--- src/rtl/pid_pwm_pkg.sv ---
// Shared constants, FSM state type and prescaler sizing for the PID-driven PWM generator.
// Combinational definitions only; no flow control.
package pid_pwm_pkg;
    localparam int DUTY_W  = 8;
    localparam int CNT_MAX = 254;

    typedef enum logic {
        IDLE = 1'b0,
        RUN  = 1'b1
    } state_t;

    function automatic int presc_w(input int prescale);
        return (prescale > 1) ? $clog2(prescale) : 1;
    endfunction
endpackage

--- src/rtl/pid_pwm_channel.sv ---
// One PWM channel: pending/shadow duty registers and the registered compare.
// pwm follows cnt by one HCLK; duty_valid is always accepted, never back-pressured.
module pid_pwm_channel #(
    parameter int DUTY_W = pid_pwm_pkg::DUTY_W
) (
    input  logic              HCLK,
    input  logic              HRESETn,
    input  logic              duty_valid,
    input  logic [DUTY_W-1:0] duty,
    input  logic              load,
    input  logic              run,
    input  logic [DUTY_W-1:0] cnt,
    output logic              pwm
);
    import pid_pwm_pkg::*;

    logic [DUTY_W-1:0] pending;
    logic [DUTY_W-1:0] shadow;

    always_ff @(posedge HCLK or negedge HRESETn) begin
        if (!HRESETn) begin
            pending <= '0;
            shadow  <= '0;
            pwm     <= 1'b0;
        end else begin
            if (duty_valid)
                pending <= duty;
            // A strobe landing on the load edge bypasses pending so it is not lost for a period.
            if (load)
                shadow <= duty_valid ? duty : pending;
            pwm <= run && (cnt < shadow);
        end
    end
endmodule

--- src/rtl/pid_pwm_gen.sv ---
// Two-channel PWM generator fed by a PID controller: FSM, prescaler and 0..254 period counter.
// Outputs registered, one HCLK after count changes; duty strobes always accepted.
module pid_pwm_gen #(
    parameter int PRESCALE = 4,
    parameter int DUTY_W   = pid_pwm_pkg::DUTY_W
) (
    input  logic              HCLK,
    input  logic              HRESETn,
    input  logic              enable,
    input  logic [DUTY_W-1:0] duty_0,
    input  logic [DUTY_W-1:0] duty_1,
    input  logic              duty_valid,
    output logic              pwm_0,
    output logic              pwm_1,
    output logic              period_start,
    output logic [DUTY_W-1:0] cnt_out
);
    import pid_pwm_pkg::*;

    localparam int PW = presc_w(PRESCALE);

    state_t            state;
    state_t            state_nxt;
    logic [PW-1:0]     presc;
    logic [PW-1:0]     presc_nxt;
    logic [DUTY_W-1:0] cnt;
    logic [DUTY_W-1:0] cnt_nxt;
    logic              start_nxt;
    logic              tick;
    logic              load;
    logic              run;

    always_ff @(posedge HCLK or negedge HRESETn) begin
        if (!HRESETn) begin
            state        <= IDLE;
            presc        <= '0;
            cnt          <= '0;
            period_start <= 1'b0;
        end else begin
            state        <= state_nxt;
            presc        <= presc_nxt;
            cnt          <= cnt_nxt;
            period_start <= start_nxt;
        end
    end

    always_comb begin
        state_nxt = state;
        presc_nxt = presc;
        cnt_nxt   = cnt;
        start_nxt = 1'b0;
        load      = 1'b0;
        tick      = (presc == PW'(PRESCALE - 1));
        case (state)
            IDLE: begin
                if (enable) begin
                    state_nxt = RUN;
                    presc_nxt = '0;
                    cnt_nxt   = '0;
                    start_nxt = 1'b1;
                    load      = 1'b1;
                end
            end
            RUN: begin
                if (!enable) begin
                    state_nxt = IDLE;
                    presc_nxt = '0;
                    cnt_nxt   = '0;
                end else begin
                    presc_nxt = tick ? '0 : presc + 1'b1;
                    if (tick) begin
                        if (cnt == DUTY_W'(CNT_MAX)) begin
                            cnt_nxt   = '0;
                            start_nxt = 1'b1;
                            load      = 1'b1;
                        end else begin
                            cnt_nxt = cnt + 1'b1;
                        end
                    end
                end
            end
            default: state_nxt = IDLE;
        endcase
    end

    // Gating with enable makes the outputs drop on the same edge the FSM leaves RUN.
    assign run     = (state == RUN) && enable;
    assign cnt_out = cnt;

    pid_pwm_channel #(.DUTY_W(DUTY_W)) u_ch0 (
        .HCLK       (HCLK),
        .HRESETn    (HRESETn),
        .duty_valid (duty_valid),
        .duty       (duty_0),
        .load       (load),
        .run        (run),
        .cnt        (cnt),
        .pwm        (pwm_0)
    );

    pid_pwm_channel #(.DUTY_W(DUTY_W)) u_ch1 (
        .HCLK       (HCLK),
        .HRESETn    (HRESETn),
        .duty_valid (duty_valid),
        .duty       (duty_1),
        .load       (load),
        .run        (run),
        .cnt        (cnt),
        .pwm        (pwm_1)
    );
endmodule

--- config.mk ---
export PLATFORM = asap7
export DESIGN_NAME = pid_pwm_gen
export DESIGN_NICKNAME = d
export VERILOG_FILES = /design/src/rtl/pid_pwm_pkg.sv /design/src/rtl/pid_pwm_channel.sv /design/src/rtl/pid_pwm_gen.sv
export SDC_FILE = /design/constraint.sdc
export NUM_CORES = 1
export LEC_CHECK = 0
export BUFFER_PORTS_ARGS = -buffer_cell BUFx2_ASAP7_75t_R
export CAP_MARGIN = 20
export CORE_MARGIN = 2
export CORE_UTILIZATION = 52
export CORNER = TC
export DETAILED_ROUTE_END_ITERATION = 7
export PLACE_DENSITY = 0.77
export REMOVE_ABC_BUFFERS = 1
export SLEW_MARGIN = 10
export SYNTH_ARGS = -nofsm -noshare
export SYNTH_HDL_FRONTEND = slang
export SYNTH_SLANG_ARGS = --single-unit
--- constraint.sdc ---
# times in ps, capacitances in fF
create_clock -name HCLK -period 270 [get_ports HCLK]
set_clock_uncertainty 5 [all_clocks]
set_input_delay 40.5 -clock HCLK [delete_from_list [all_inputs] [get_ports HCLK]]
set_output_delay 40.5 -clock HCLK [all_outputs]
set_load 0.5 [all_outputs]
==> results of run 1 <==
## layer usage
metal,GRT usage (%),up-vias,wire [microns]
M7,0,-,0
M6,0,0,0
M5,1.94,0,28
M4,2.03,21,56
M3,9.96,117,294
M2,11.9,1215,217
M1,-,872,-
## cells by family (layout without fill, tap and decap cells)
kind of cell / Yosys count / count (layout) / synth area share [%]
xor gates and xnor gates: 7 / 7 / 3.43
other: 1 / 46 / 0.134
buffers and inverters: 41 / 108 / 7.53
DFF: 46 / 46 / 53.3
AOI/OAI and AO/OA: 55 / 55 / 18.3
adders and majority gates: 2 / 2 / 0.802
and+or+nand+nor: 61 / 61 / 16.5
## tightest hold or removal path: stages
cell    delay [ps]
BUFx2           15
BUFx2           17
AO21x1          20
## cell type report
class                      instances  area share [%]
clock buffer                       8            1.97
inverter                          33            3.55
multi-input combinational        125            31.0
sequential                        46            42.1
tap                               56            3.94
tie                               46            4.86
timing repair buffer              67            12.6
## sequential cells by signal, indices dropped and copies added, names as in the netlist
signal         count
u_ch0.pending      8
state              1
period_start       1
u_ch1.shadow       8
u_ch0.pwm          1
u_ch0.shadow       8
u_ch1.pending      8
cnt_out            8
u_ch1.pwm          1
presc              2
## repair_timing
action                                 in CTS  in global routing
cloned                                      0                  1
setup buffers                               0                  3
pin swaps                                   0                  3
gates resized for setup                     1                  1
endpoints found under the hold margin      17                  0
setup endpoints to repair                  16                 16
hold buffers                               18                  0
## power by group through the flow
stage | logic [mW] | registers, mW | clock network [mW]
2_1_floorplan | 0.0700 | 0.195 | 0
6_report | 0.103 | 0.189 | 0.112
5_1_grt | 0.109 | 0.190 | 0.120
4_1_cts | 0.102 | 0.189 | 0.113
3_5_place_dp | 0.0976 | 0.194 | 0
3_3_place_gp | 0.0965 | 0.194 | 0
## how the worst max path moves through the flow
stage | from | slack, ps | cells past startpoint | to
finish | cnt_out[4] | -11 | 6 | u_ch1.shadow[2]
global route | cnt_out[4] | -12 | 6 | u_ch1.shadow[0]
CTS | cnt_out[4] | -4 | 6 | u_ch1.shadow[6]
detailed placement | cnt_out[4] | -3 | 6 | u_ch1.shadow[2]
global placement | cnt_out[6] | -0.7 | 6 | u_ch1.shadow[2]
floorplan | cnt_out[3] | -56 | 5 | u_ch0.shadow[0]
## per-stage QoR
| step | std cells | utilization [%] | hold WS (ps) |
|---|---|---|---|
| finish | 381 | 70.0 | 10.7 |
| floorplan | 250 | - | 14.3 |
| detailed placement | 351 | 65.7 | 46.5 |
| global route | 381 | 70.0 | 6.98 |
| global placement | 351 | 65.7 | 46.3 |
| CTS | 377 | 69.3 | 9.82 |
## cell usage after synthesis
library cell  number  area, sq um
AO21x1            14         1.22
NOR2x1             9        0.787
INVx1             32         1.40
XNOR2x2            7         1.12
AND2x2            12         1.05
AO22x1             4        0.525
OA21x2            17         1.74
OR3x1              5        0.437
OR2x2              7        0.612
OR4x1              3        0.306
OR5x1              1        0.117
DFFASRHQNx1       46         17.4
OA211x2            6        0.700
MAJx2              2        0.262
AO21x2             6        0.612
INVx3              1       0.0729
TIEHIx1            1       0.0437
AOI21x1            1        0.117
NAND2x1           18         1.57
OAI21x1            2        0.233
BUFx12f            1        0.262
BUFx2              4        0.292
BUFx6f             3        0.437
OA222x2            4        0.700
AND3x1             6        0.525
OAI22x1            1        0.146
==> results.rst, run 1 <==
.. list-table::
   :header-rows: 1

   * - Metric
     - Value
   * - Most prevalent standard cell on the critical path
     - AO21x2
   * - Routed via count
     - 2225
   * - Port buffer count
     - 30
   * - Crit share post-route
     - 104%
   * - Sequential area share after synthesis
     - 53.3%
   * - Crit-path max FO
     - 7
   * - Fmax
     - 3560 MHz
   * - Total detailed-routing wirelength
     - 596 microns
   * - Placed wire-length estimate
     - 442 microns
   * - P per Cell Area
     - 9760 nW/um^2
   * - # H-tree levels
     - 2
   * - Flop2flop setup slack
     - -11 ps
   * - Yosys cell types
     - 26
   * - Remaining antenna violation count
     - 0
   * - P_leak
     - 29.0 nW
   * - Clock tree buffer depth
     - 2
   * - Fraction of power consumed by combinational cells
     - 25.5%
   * - Mapped Avg Cell Area
     - 0.154 sq um
   * - Total inserted antenna cells
     - 0
   * - Length in cells of the worst reg-to-reg path
     - 6
   * - Hold Startpoint
     - duty_1[5]
   * - Worst skew pair latency
     - 55 ps
   * - Power dissipated by switching net loads
     - 0.120 mW
   * - Critical path required time
     - 317 ps
   * - Cells after synthesis
     - 213
   * - Post-route cell area
     - 41.4 sq um
   * - Crit path cell chain
     - OR3x1 > OR5x1 > AO21x2 > BUFx3 > AND2x2 > AO21x2
   * - Number of iterations in the first detailed-routing pass
     - 4
   * - Worst setup slack after layout
     - -10.6 ps
   * - Pin count of the biggest net entering global routing
     - 47
   * - Cell with the largest stage delay on the worst path
     - DFFASRHQNx1
   * - Most used cells in the layout excluding fill and tap cells
     - BUFx2, DFFASRHQNx1, TIEHIx1
   * - Filler cell count
     - 290
   * - Post-synthesis sequential element count
     - 46
   * - Summed instance area of the synthesized netlist
     - 32.7 sq um
   * - Share of cells above drive strength 1
     - 42.5%
   * - CTS tree
     - done
   * - Dpl cell area
     - 38.9 sq um
   * - Effective utilization at floorplan
     - 55.3%
   * - Power Internal
     - 0.284 mW
   * - Total power after layout
     - 0.404 mW
   * - Placement Rows
     - 28
   * - Destination of the worst hold path
     - u_ch1.pending[5]
   * - Setup TNS
     - -96.9 ps
   * - Longest individual stage delay on the worst path
     - 70 ps
   * - Clock-pin slew on the worst setup and hold paths
     - 41 ps
   * - Die Y-Extent
     - 11.9 microns
   * - Remaining design rule violation count
     - 0
   * - Reported max-cap violation count
     - 0
   * - Number of buffers inserted during clock tree synthesis
     - 5
   * - Peak supply drop
     - 2.30 mV
   * - Outcome
     - finished, violations left
   * - Clk sink count
     - 46
   * - Boundary Pins
     - 31
   * - Weighted congestion at the end of routability-driven global placement
     - 0.580
   * - Tightest Pin Transition
     - 203 ps
   * - RR Startpoint
     - cnt_out[4]
   * - Area of the multi-input gates
     - 12.9 sq um
   * - Violated checks
     - setup timing
   * - Layout Nets
     - 344
   * - Worst hold path stage count
     - 3
   * - Area of the placeable core
     - 59.2 sq um
   * - Routed length per placed instance
     - 1.56 microns
   * - Vias per inst
     - 5.84
   * - Startpoint types
     - flip-flop
   * - FF/Latch Area
     - 17.4 sq um
   * - CTS root buffer
     - BUFx2
   * - Hold Violations, Final
     - 0
   * - Setup repair after global routing missed its margin
     - true
   * - Proportion of total power due to net switching
     - 29.8%
   * - Tightest Hold Check Type
     - in2reg
   * - First-pass GRT wire length
     - 971 microns
   * - Crit Path Class
     - reg2reg
   * - Clock period minus worst slack
     - 281 ps
   * - Crit path arrival time
     - 328 ps
   * - Relative max-transition margin
     - 36.7%
   * - Sequential group share of total power
     - 46.7%
   * - Clock group share of total power
     - 27.8%
   * - Leading cell type in the layout, fill and taps excluded
     - BUFx2
   * - Pre-CTS setup slack
     - -2.82 ps
   * - Overall Global Routing Usage
     - 5.26%
   * - Max-slew violation count
     - 0
   * - Reg-to-Reg End
     - u_ch1.shadow[2]
   * - Die footprint
     - 142 sq um
   * - Crit path max-delay family
     - simple AND/OR/NAND/NOR gates
   * - Number of synthesis warnings
     - 1
   * - Number of global-route vias before repair
     - 2079
   * - Critical path buffers and inverters
     - 1
   * - Number of violations reported at the end of detailed-routing iteration 0
     - 106
   * - Chip width
     - 11.9 microns
   * - Leftover overflow at the end of global routing
     - 0
   * - Critical path capture point type
     - flip-flop
   * - Endpoints failing setup
     - 16
   * - Signed area change from the synthesized netlist to the final layout
     - 26.6%
Power figures use the tool's default switching activity.
==> run 2, diff against run 1 <==
==> constraint.sdc (replaced) <==
# times in ps, capacitances in fF
create_clock -name HCLK -period 270 [get_ports HCLK]
set_clock_uncertainty 5 [all_clocks]
set_input_delay 27 -clock HCLK [delete_from_list [all_inputs] [get_ports HCLK]]
set_output_delay 27 -clock HCLK [all_outputs]
set_load 0.5 [all_outputs]
==> results.rst, run 2 (synthesized netlist as in run 1, its figures left out) <==
.. list-table::
   :header-rows: 1

   * - Metric
     - Value
   * - Clk sink count
     - 46
   * - Share of cells above drive strength 1
     - 45.6%
   * - Relative max-transition margin
     - 36.7%
   * - Hold Violations, Final
     - 0
   * - Endpoints failing setup
     - 11
   * - Fmax
     - 3650 MHz
   * - # H-tree levels
     - 2
   * - Dpl cell area
     - 38.9 sq um
   * - Number of global-route vias before repair
     - 2258
   * - Leftover overflow at the end of global routing
     - 0
   * - Pre-CTS setup slack
     - -3.92 ps
   * - Crit Path Class
     - reg2reg
   * - Placement Rows
     - 28
   * - Routed via count
     - 2370
   * - Clock period minus worst slack
     - 274 ps
   * - Number of violations reported at the end of detailed-routing iteration 0
     - 51
   * - Routed length per placed instance
     - 1.53 microns
   * - Startpoint types
     - flip-flop
   * - Clock-pin slew on the worst setup and hold paths
     - 42 ps
   * - Area of the placeable core
     - 59.2 sq um
   * - Vias per inst
     - 5.93
   * - Max-slew violation count
     - 0
   * - First-pass GRT wire length
     - 1020 microns
   * - Remaining antenna violation count
     - 0
   * - Number of iterations in the first detailed-routing pass
     - 2
   * - Worst setup slack after layout
     - -4.19 ps
   * - Overall Global Routing Usage
     - 5.44%
   * - CTS root buffer
     - BUFx2
   * - Die Y-Extent
     - 11.9 microns
   * - Die footprint
     - 142 sq um
   * - Total power after layout
     - 0.387 mW
   * - Effective utilization at floorplan
     - 55.3%
   * - Number of buffers inserted during clock tree synthesis
     - 5
   * - Pin count of the biggest net entering global routing
     - 47
   * - Boundary Pins
     - 31
   * - P per Cell Area
     - 9080 nW/um^2
   * - Reported max-cap violation count
     - 0
   * - CTS tree
     - done
   * - Post-route cell area
     - 42.6 sq um
   * - Outcome
     - finished, violations left
   * - Layout Nets
     - 363
   * - Chip width
     - 11.9 microns
   * - Signed area change from the synthesized netlist to the final layout
     - 30.2%
   * - Placed wire-length estimate
     - 435 microns
   * - Filler cell count
     - 317
   * - Worst skew pair latency
     - 57 ps
   * - Critical path capture point type
     - flip-flop
   * - Port buffer count
     - 30
   * - Total detailed-routing wirelength
     - 612 microns
   * - Tightest Hold Check Type
     - in2reg
   * - Violated checks
     - setup timing
   * - Leading cell type in the layout, fill and taps excluded
     - BUFx2
   * - Crit share post-route
     - 102%
   * - Total inserted antenna cells
     - 0
   * - P_leak
     - 30.2 nW
   * - Critical path required time
     - 305 ps
   * - Weighted congestion at the end of routability-driven global placement
     - 0.578
   * - Crit-path max FO
     - 15
   * - Tightest Pin Transition
     - 202 ps
   * - Crit path arrival time
     - 309 ps
   * - Clock tree buffer depth
     - 2
   * - Final Instance Count excl. Fillers
     - 400
   * - Setup TNS
     - -29.7 ps
   * - Dpl cells
     - 351
   * - Most used cells in the layout excluding fill and tap cells
     - BUFx2, DFFASRHQNx1, TIEHIx1
   * - Remaining design rule violation count
     - 0
   * - Peak supply drop
     - 2.15 mV
   * - Setup repair after global routing missed its margin
     - true
run 2: report_power, final:
group	internal, mW	switching (mW)	total [mW]
combinational	0.0580	0.0495	0.108
clock	0.0276	0.0632	0.0909
sequential	0.179	0.0101	0.189
total	0.264	0.123	0.387
run 2: worst paths after layout:
check,to,cells past startpoint,from,slack (ps)
min in group asynchronous,u_ch1.pending[1],2,HRESETn,14
max in group asynchronous,u_ch1.shadow[4],2,HRESETn,204
min,u_ch1.pending[5],2,duty_valid,3
max reg2reg,u_ch0.shadow[0],5,cnt_out[4],-4
max,u_ch0.shadow[0],5,cnt_out[4],-4
min reg2reg,u_ch0.pending[3],2,u_ch0.pending[3],58
run 2: metal layers:
layer,up-vias,GRT usage [%],wire length (microns)
M1,910,-,-
M2,1299,11.6,226
M3,136,10.8,294
M4,25,2.00,57
M5,0,2.20,33
M6,0,0,0
M7,-,0,0
run 2: final cells by class:
cell class,instances,area (sq um),share of cell area (%)
multi-input combinational,125,12.8,30.0
tie,46,2.01,4.72
inverter,33,1.47,3.46
timing repair buffer,86,6.68,15.7
clock buffer,7,0.510,1.20
sequential,46,17.4,40.9
clock inverter,1,0.0729,0.171
tap,56,1.63,3.83
run 2: timing repair:
action,CTS,global route
hold endpoints to repair,18,4
cloned,1,0
setup endpoints to repair,16,17
resized for setup,2,2
pin swaps,3,4
setup buffers,1,3
hold buffers,34,2
run 2: metrics by stage:
| stage | hold WS, ps | utilization [%] |
|---|---|---|
| after floorplan | 0.837 | - |
| after global placement | 32.7 | 65.7 |
| after detailed placement | 32.8 | 65.7 |
| after CTS | 0.573 | 71.2 |
| after global routing | 1.79 | 72.0 |
| final | 2.64 | 72.0 |
run 2: critical path, stage by stage, from the launching register on:
cell	delay [ps]
DFFASRHQNx1	68
OR3x1	39
OR5x1	51
AO21x2	37
INVx3	26
OA21x2	29
==> run 3, diff against run 2 <==
--- a/config.mk
+++ b/config.mk
@@ -8,10 +8,11 @@
 export BUFFER_PORTS_ARGS = -buffer_cell BUFx2_ASAP7_75t_R
 export CAP_MARGIN = 20
 export CORE_MARGIN = 2
-export CORE_UTILIZATION = 52
+export CORE_UTILIZATION = 54
 export CORNER = TC
+export CTS_BUF_LIST = BUFx8_ASAP7_75t_R
 export DETAILED_ROUTE_END_ITERATION = 7
-export PLACE_DENSITY = 0.77
+export PLACE_DENSITY = 0.79
 export REMOVE_ABC_BUFFERS = 1
 export SLEW_MARGIN = 10
 export SYNTH_ARGS = -nofsm -noshare
==> results.rst, run 3 (synthesized netlist as in run 1, its figures left out) <==
.. list-table::
   :header-rows: 1

   * - Metric
     - Value
   * - Outcome
     - finished, violations left
   * - Violated checks
     - setup timing
   * - Most used cells in the layout excluding fill and tap cells
     - BUFx2, DFFASRHQNx1, TIEHIx1
   * - Startpoint types
     - flip-flop
   * - Critical path required time
     - 297 ps
   * - P_leak
     - 29.3 nW
   * - Number of buffers inserted during clock tree synthesis
     - 5
   * - # H-tree levels
     - 2
   * - Worst skew pair latency
     - 49 ps
   * - Die Y-Extent
     - 11.8 microns
   * - Crit path arrival time
     - 300 ps
   * - Reported max-cap violation count
     - 0
   * - Die footprint
     - 139 sq um
   * - Weighted congestion at the end of routability-driven global placement
     - 0.579
   * - Boundary Pins
     - 31
   * - Relative max-transition margin
     - 36.0%
   * - Placement Rows
     - 28
   * - Chip width
     - 11.8 microns
   * - Port buffer count
     - 30
   * - Area of the placeable core
     - 58.4 sq um
   * - Total inserted antenna cells
     - 0
   * - Number of violations reported at the end of detailed-routing iteration 0
     - 30
   * - Signed area change from the synthesized netlist to the final layout
     - 27.1%
   * - Filler cell count
     - 331
   * - Crit share post-route
     - 101%
   * - Fmax
     - 3670 MHz
   * - Endpoints failing setup
     - 6
   * - Max-slew violation count
     - 0
   * - Longest individual stage delay on the worst path
     - 62 ps
   * - Number of global-route vias before repair
     - 2203
   * - Tightest Hold Check Type
     - in2async
   * - Remaining antenna violation count
     - 0
   * - Leading cell type in the layout, fill and taps excluded
     - BUFx2
   * - First element of the critical path
     - cnt_out[6]
   * - Setup repair after global routing missed its margin
     - true
   * - Hold Violations, Final
     - 0
   * - Length in cells of the worst reg-to-reg path
     - 6
   * - Crit Path Class
     - reg2reg
   * - Cell with the largest stage delay on the worst path
     - DFFASRHQNx1
   * - FF/Latch Area
     - 17.4 sq um
   * - Dpl cells
     - 353
   * - Area of the multi-input gates
     - 12.8 sq um
   * - Reg-to-Reg End
     - u_ch0.shadow[6]
   * - CTS tree
     - done
   * - Total length of routed M4 wires
     - 53 microns
   * - Share of cells above drive strength 1
     - 42.3%
   * - Remaining design rule violation count
     - 0
   * - RR Startpoint
     - cnt_out[6]
   * - Total detailed-routing wirelength
     - 580 microns
   * - Placed wire-length estimate
     - 442 microns
   * - Clock period minus worst slack
     - 273 ps
   * - Tightest Pin Transition
     - 205 ps
   * - Pin count of the biggest net entering global routing
     - 47
   * - Total M3 wirelength after detailed routing
     - 287 microns
   * - Post-route M2 wirelength
     - 206 microns
   * - Flop2flop setup slack
     - -3 ps
   * - P per Cell Area
     - 10300 nW/um^2
   * - Timing endpoint of the critical path
     - u_ch0.shadow[6]
   * - Crit path cell chain
     - OR3x1 > OR5x1 > AO21x2 > BUFx6f > NAND2x1 > OA21x2
   * - Routed length per placed instance
     - 1.53 microns
   * - Dpl cell area
     - 39.1 sq um
   * - Clock-pin slew on the worst setup and hold paths
     - 18 ps
   * - Clock tree buffer depth
     - 2
   * - Number of iterations in the first detailed-routing pass
     - 2
   * - Leftover overflow at the end of global routing
     - 0
   * - Clk sink count
     - 46
   * - Peak supply drop
     - 3.73 mV
   * - Routed via count
     - 2236
   * - CTS root buffer
     - BUFx8
   * - First-pass GRT wire length
     - 986 microns
   * - Crit-path max FO
     - 10
   * - Layout Nets
     - 343
   * - Effective utilization at floorplan
     - 56.1%
   * - Overall Global Routing Usage
     - 5.31%
   * - Vias per inst
     - 5.88
   * - Final Instance Count excl. Fillers
     - 380
   * - Post-route cell area
     - 41.6 sq um
   * - Critical path capture point type
     - flip-flop
   * - Worst setup slack after layout
     - -2.81 ps
==> run 3: cell count changes in the layout (fill, tap and decap cells not counted), sizes merged <==
cell and change:
INV +2, BUF -22
==> run 3: area by class of cell <==
type,instances,area share [%]
sequential,46,41.9
clock buffer,5,2.10
timing repair buffer,66,12.5
tap,56,3.92
inverter,33,3.54
clock inverter,3,0.456
tie,46,4.84
multi-input combinational,125,30.8
==> run 3: report_power, final <==
group / switching, mW / total, mW / internal [mW]
registers: 0.0101 / 0.191 / 0.180
clock network: 0.0670 / 0.134 / 0.0666
logic: 0.0481 / 0.103 / 0.0547
total: 0.125 / 0.427 / 0.302
==> run 3: what timing repair did <==
action / CTS / global route
resized for setup: 3 / 0
pin swaps: 3 / 0
endpoints found under the hold margin: 17 / 0
setup buffers: 0 / 1
hold buffers: 18 / 0
endpoints found under the setup margin: 16 / 16
==> run 3: how the worst min path moves through the flow <==
stage                         start                to  slack (ps)
after floorplan             HRESETn        cnt_out[0]         0.8
after global placement       enable             state          33
after detailed placement     enable             state          33
after CTS                 duty_1[4]  u_ch1.pending[4]          12
after global routing      duty_0[0]  u_ch0.pending[0]          11
final                       HRESETn  u_ch0.pending[1]           5
==> run 3: through the flow <==
stage	total power [mW]	utilization [%]	TNS, ps	setup WS, ps	hold WS, ps
after floorplan	0.265	-	-874	-55.7	0.837
after global placement	0.291	66.9	-17.8	-5.34	33.0
after detailed placement	0.292	66.9	-46.7	-8.07	32.7
after CTS	0.429	71.1	0	0.368	11.9
after global routing	0.441	71.3	-72.6	-8.52	11.4
final	0.427	71.3	-11.4	-2.81	5.29
==> run 3: layer usage <==
layer  share of wire (%)  track usage, %
M7                     0               0
M6                     0               0
M5                   5.5            2.20
M4                   9.1            1.96
M3                    49            10.9
M2                    36            10.9
==> run 3: worst max-delay path: cells and delay by family, from the launching register on <==
| family | cells | cell delay (ps) |
|---|---|---|
| AO/OA/AOI/OAI | 2 | 61 |
| flip-flops | 1 | 62 |
| buffers and inverters | 1 | 26 |
| AND/OR/NAND/NOR | 3 | 100 |
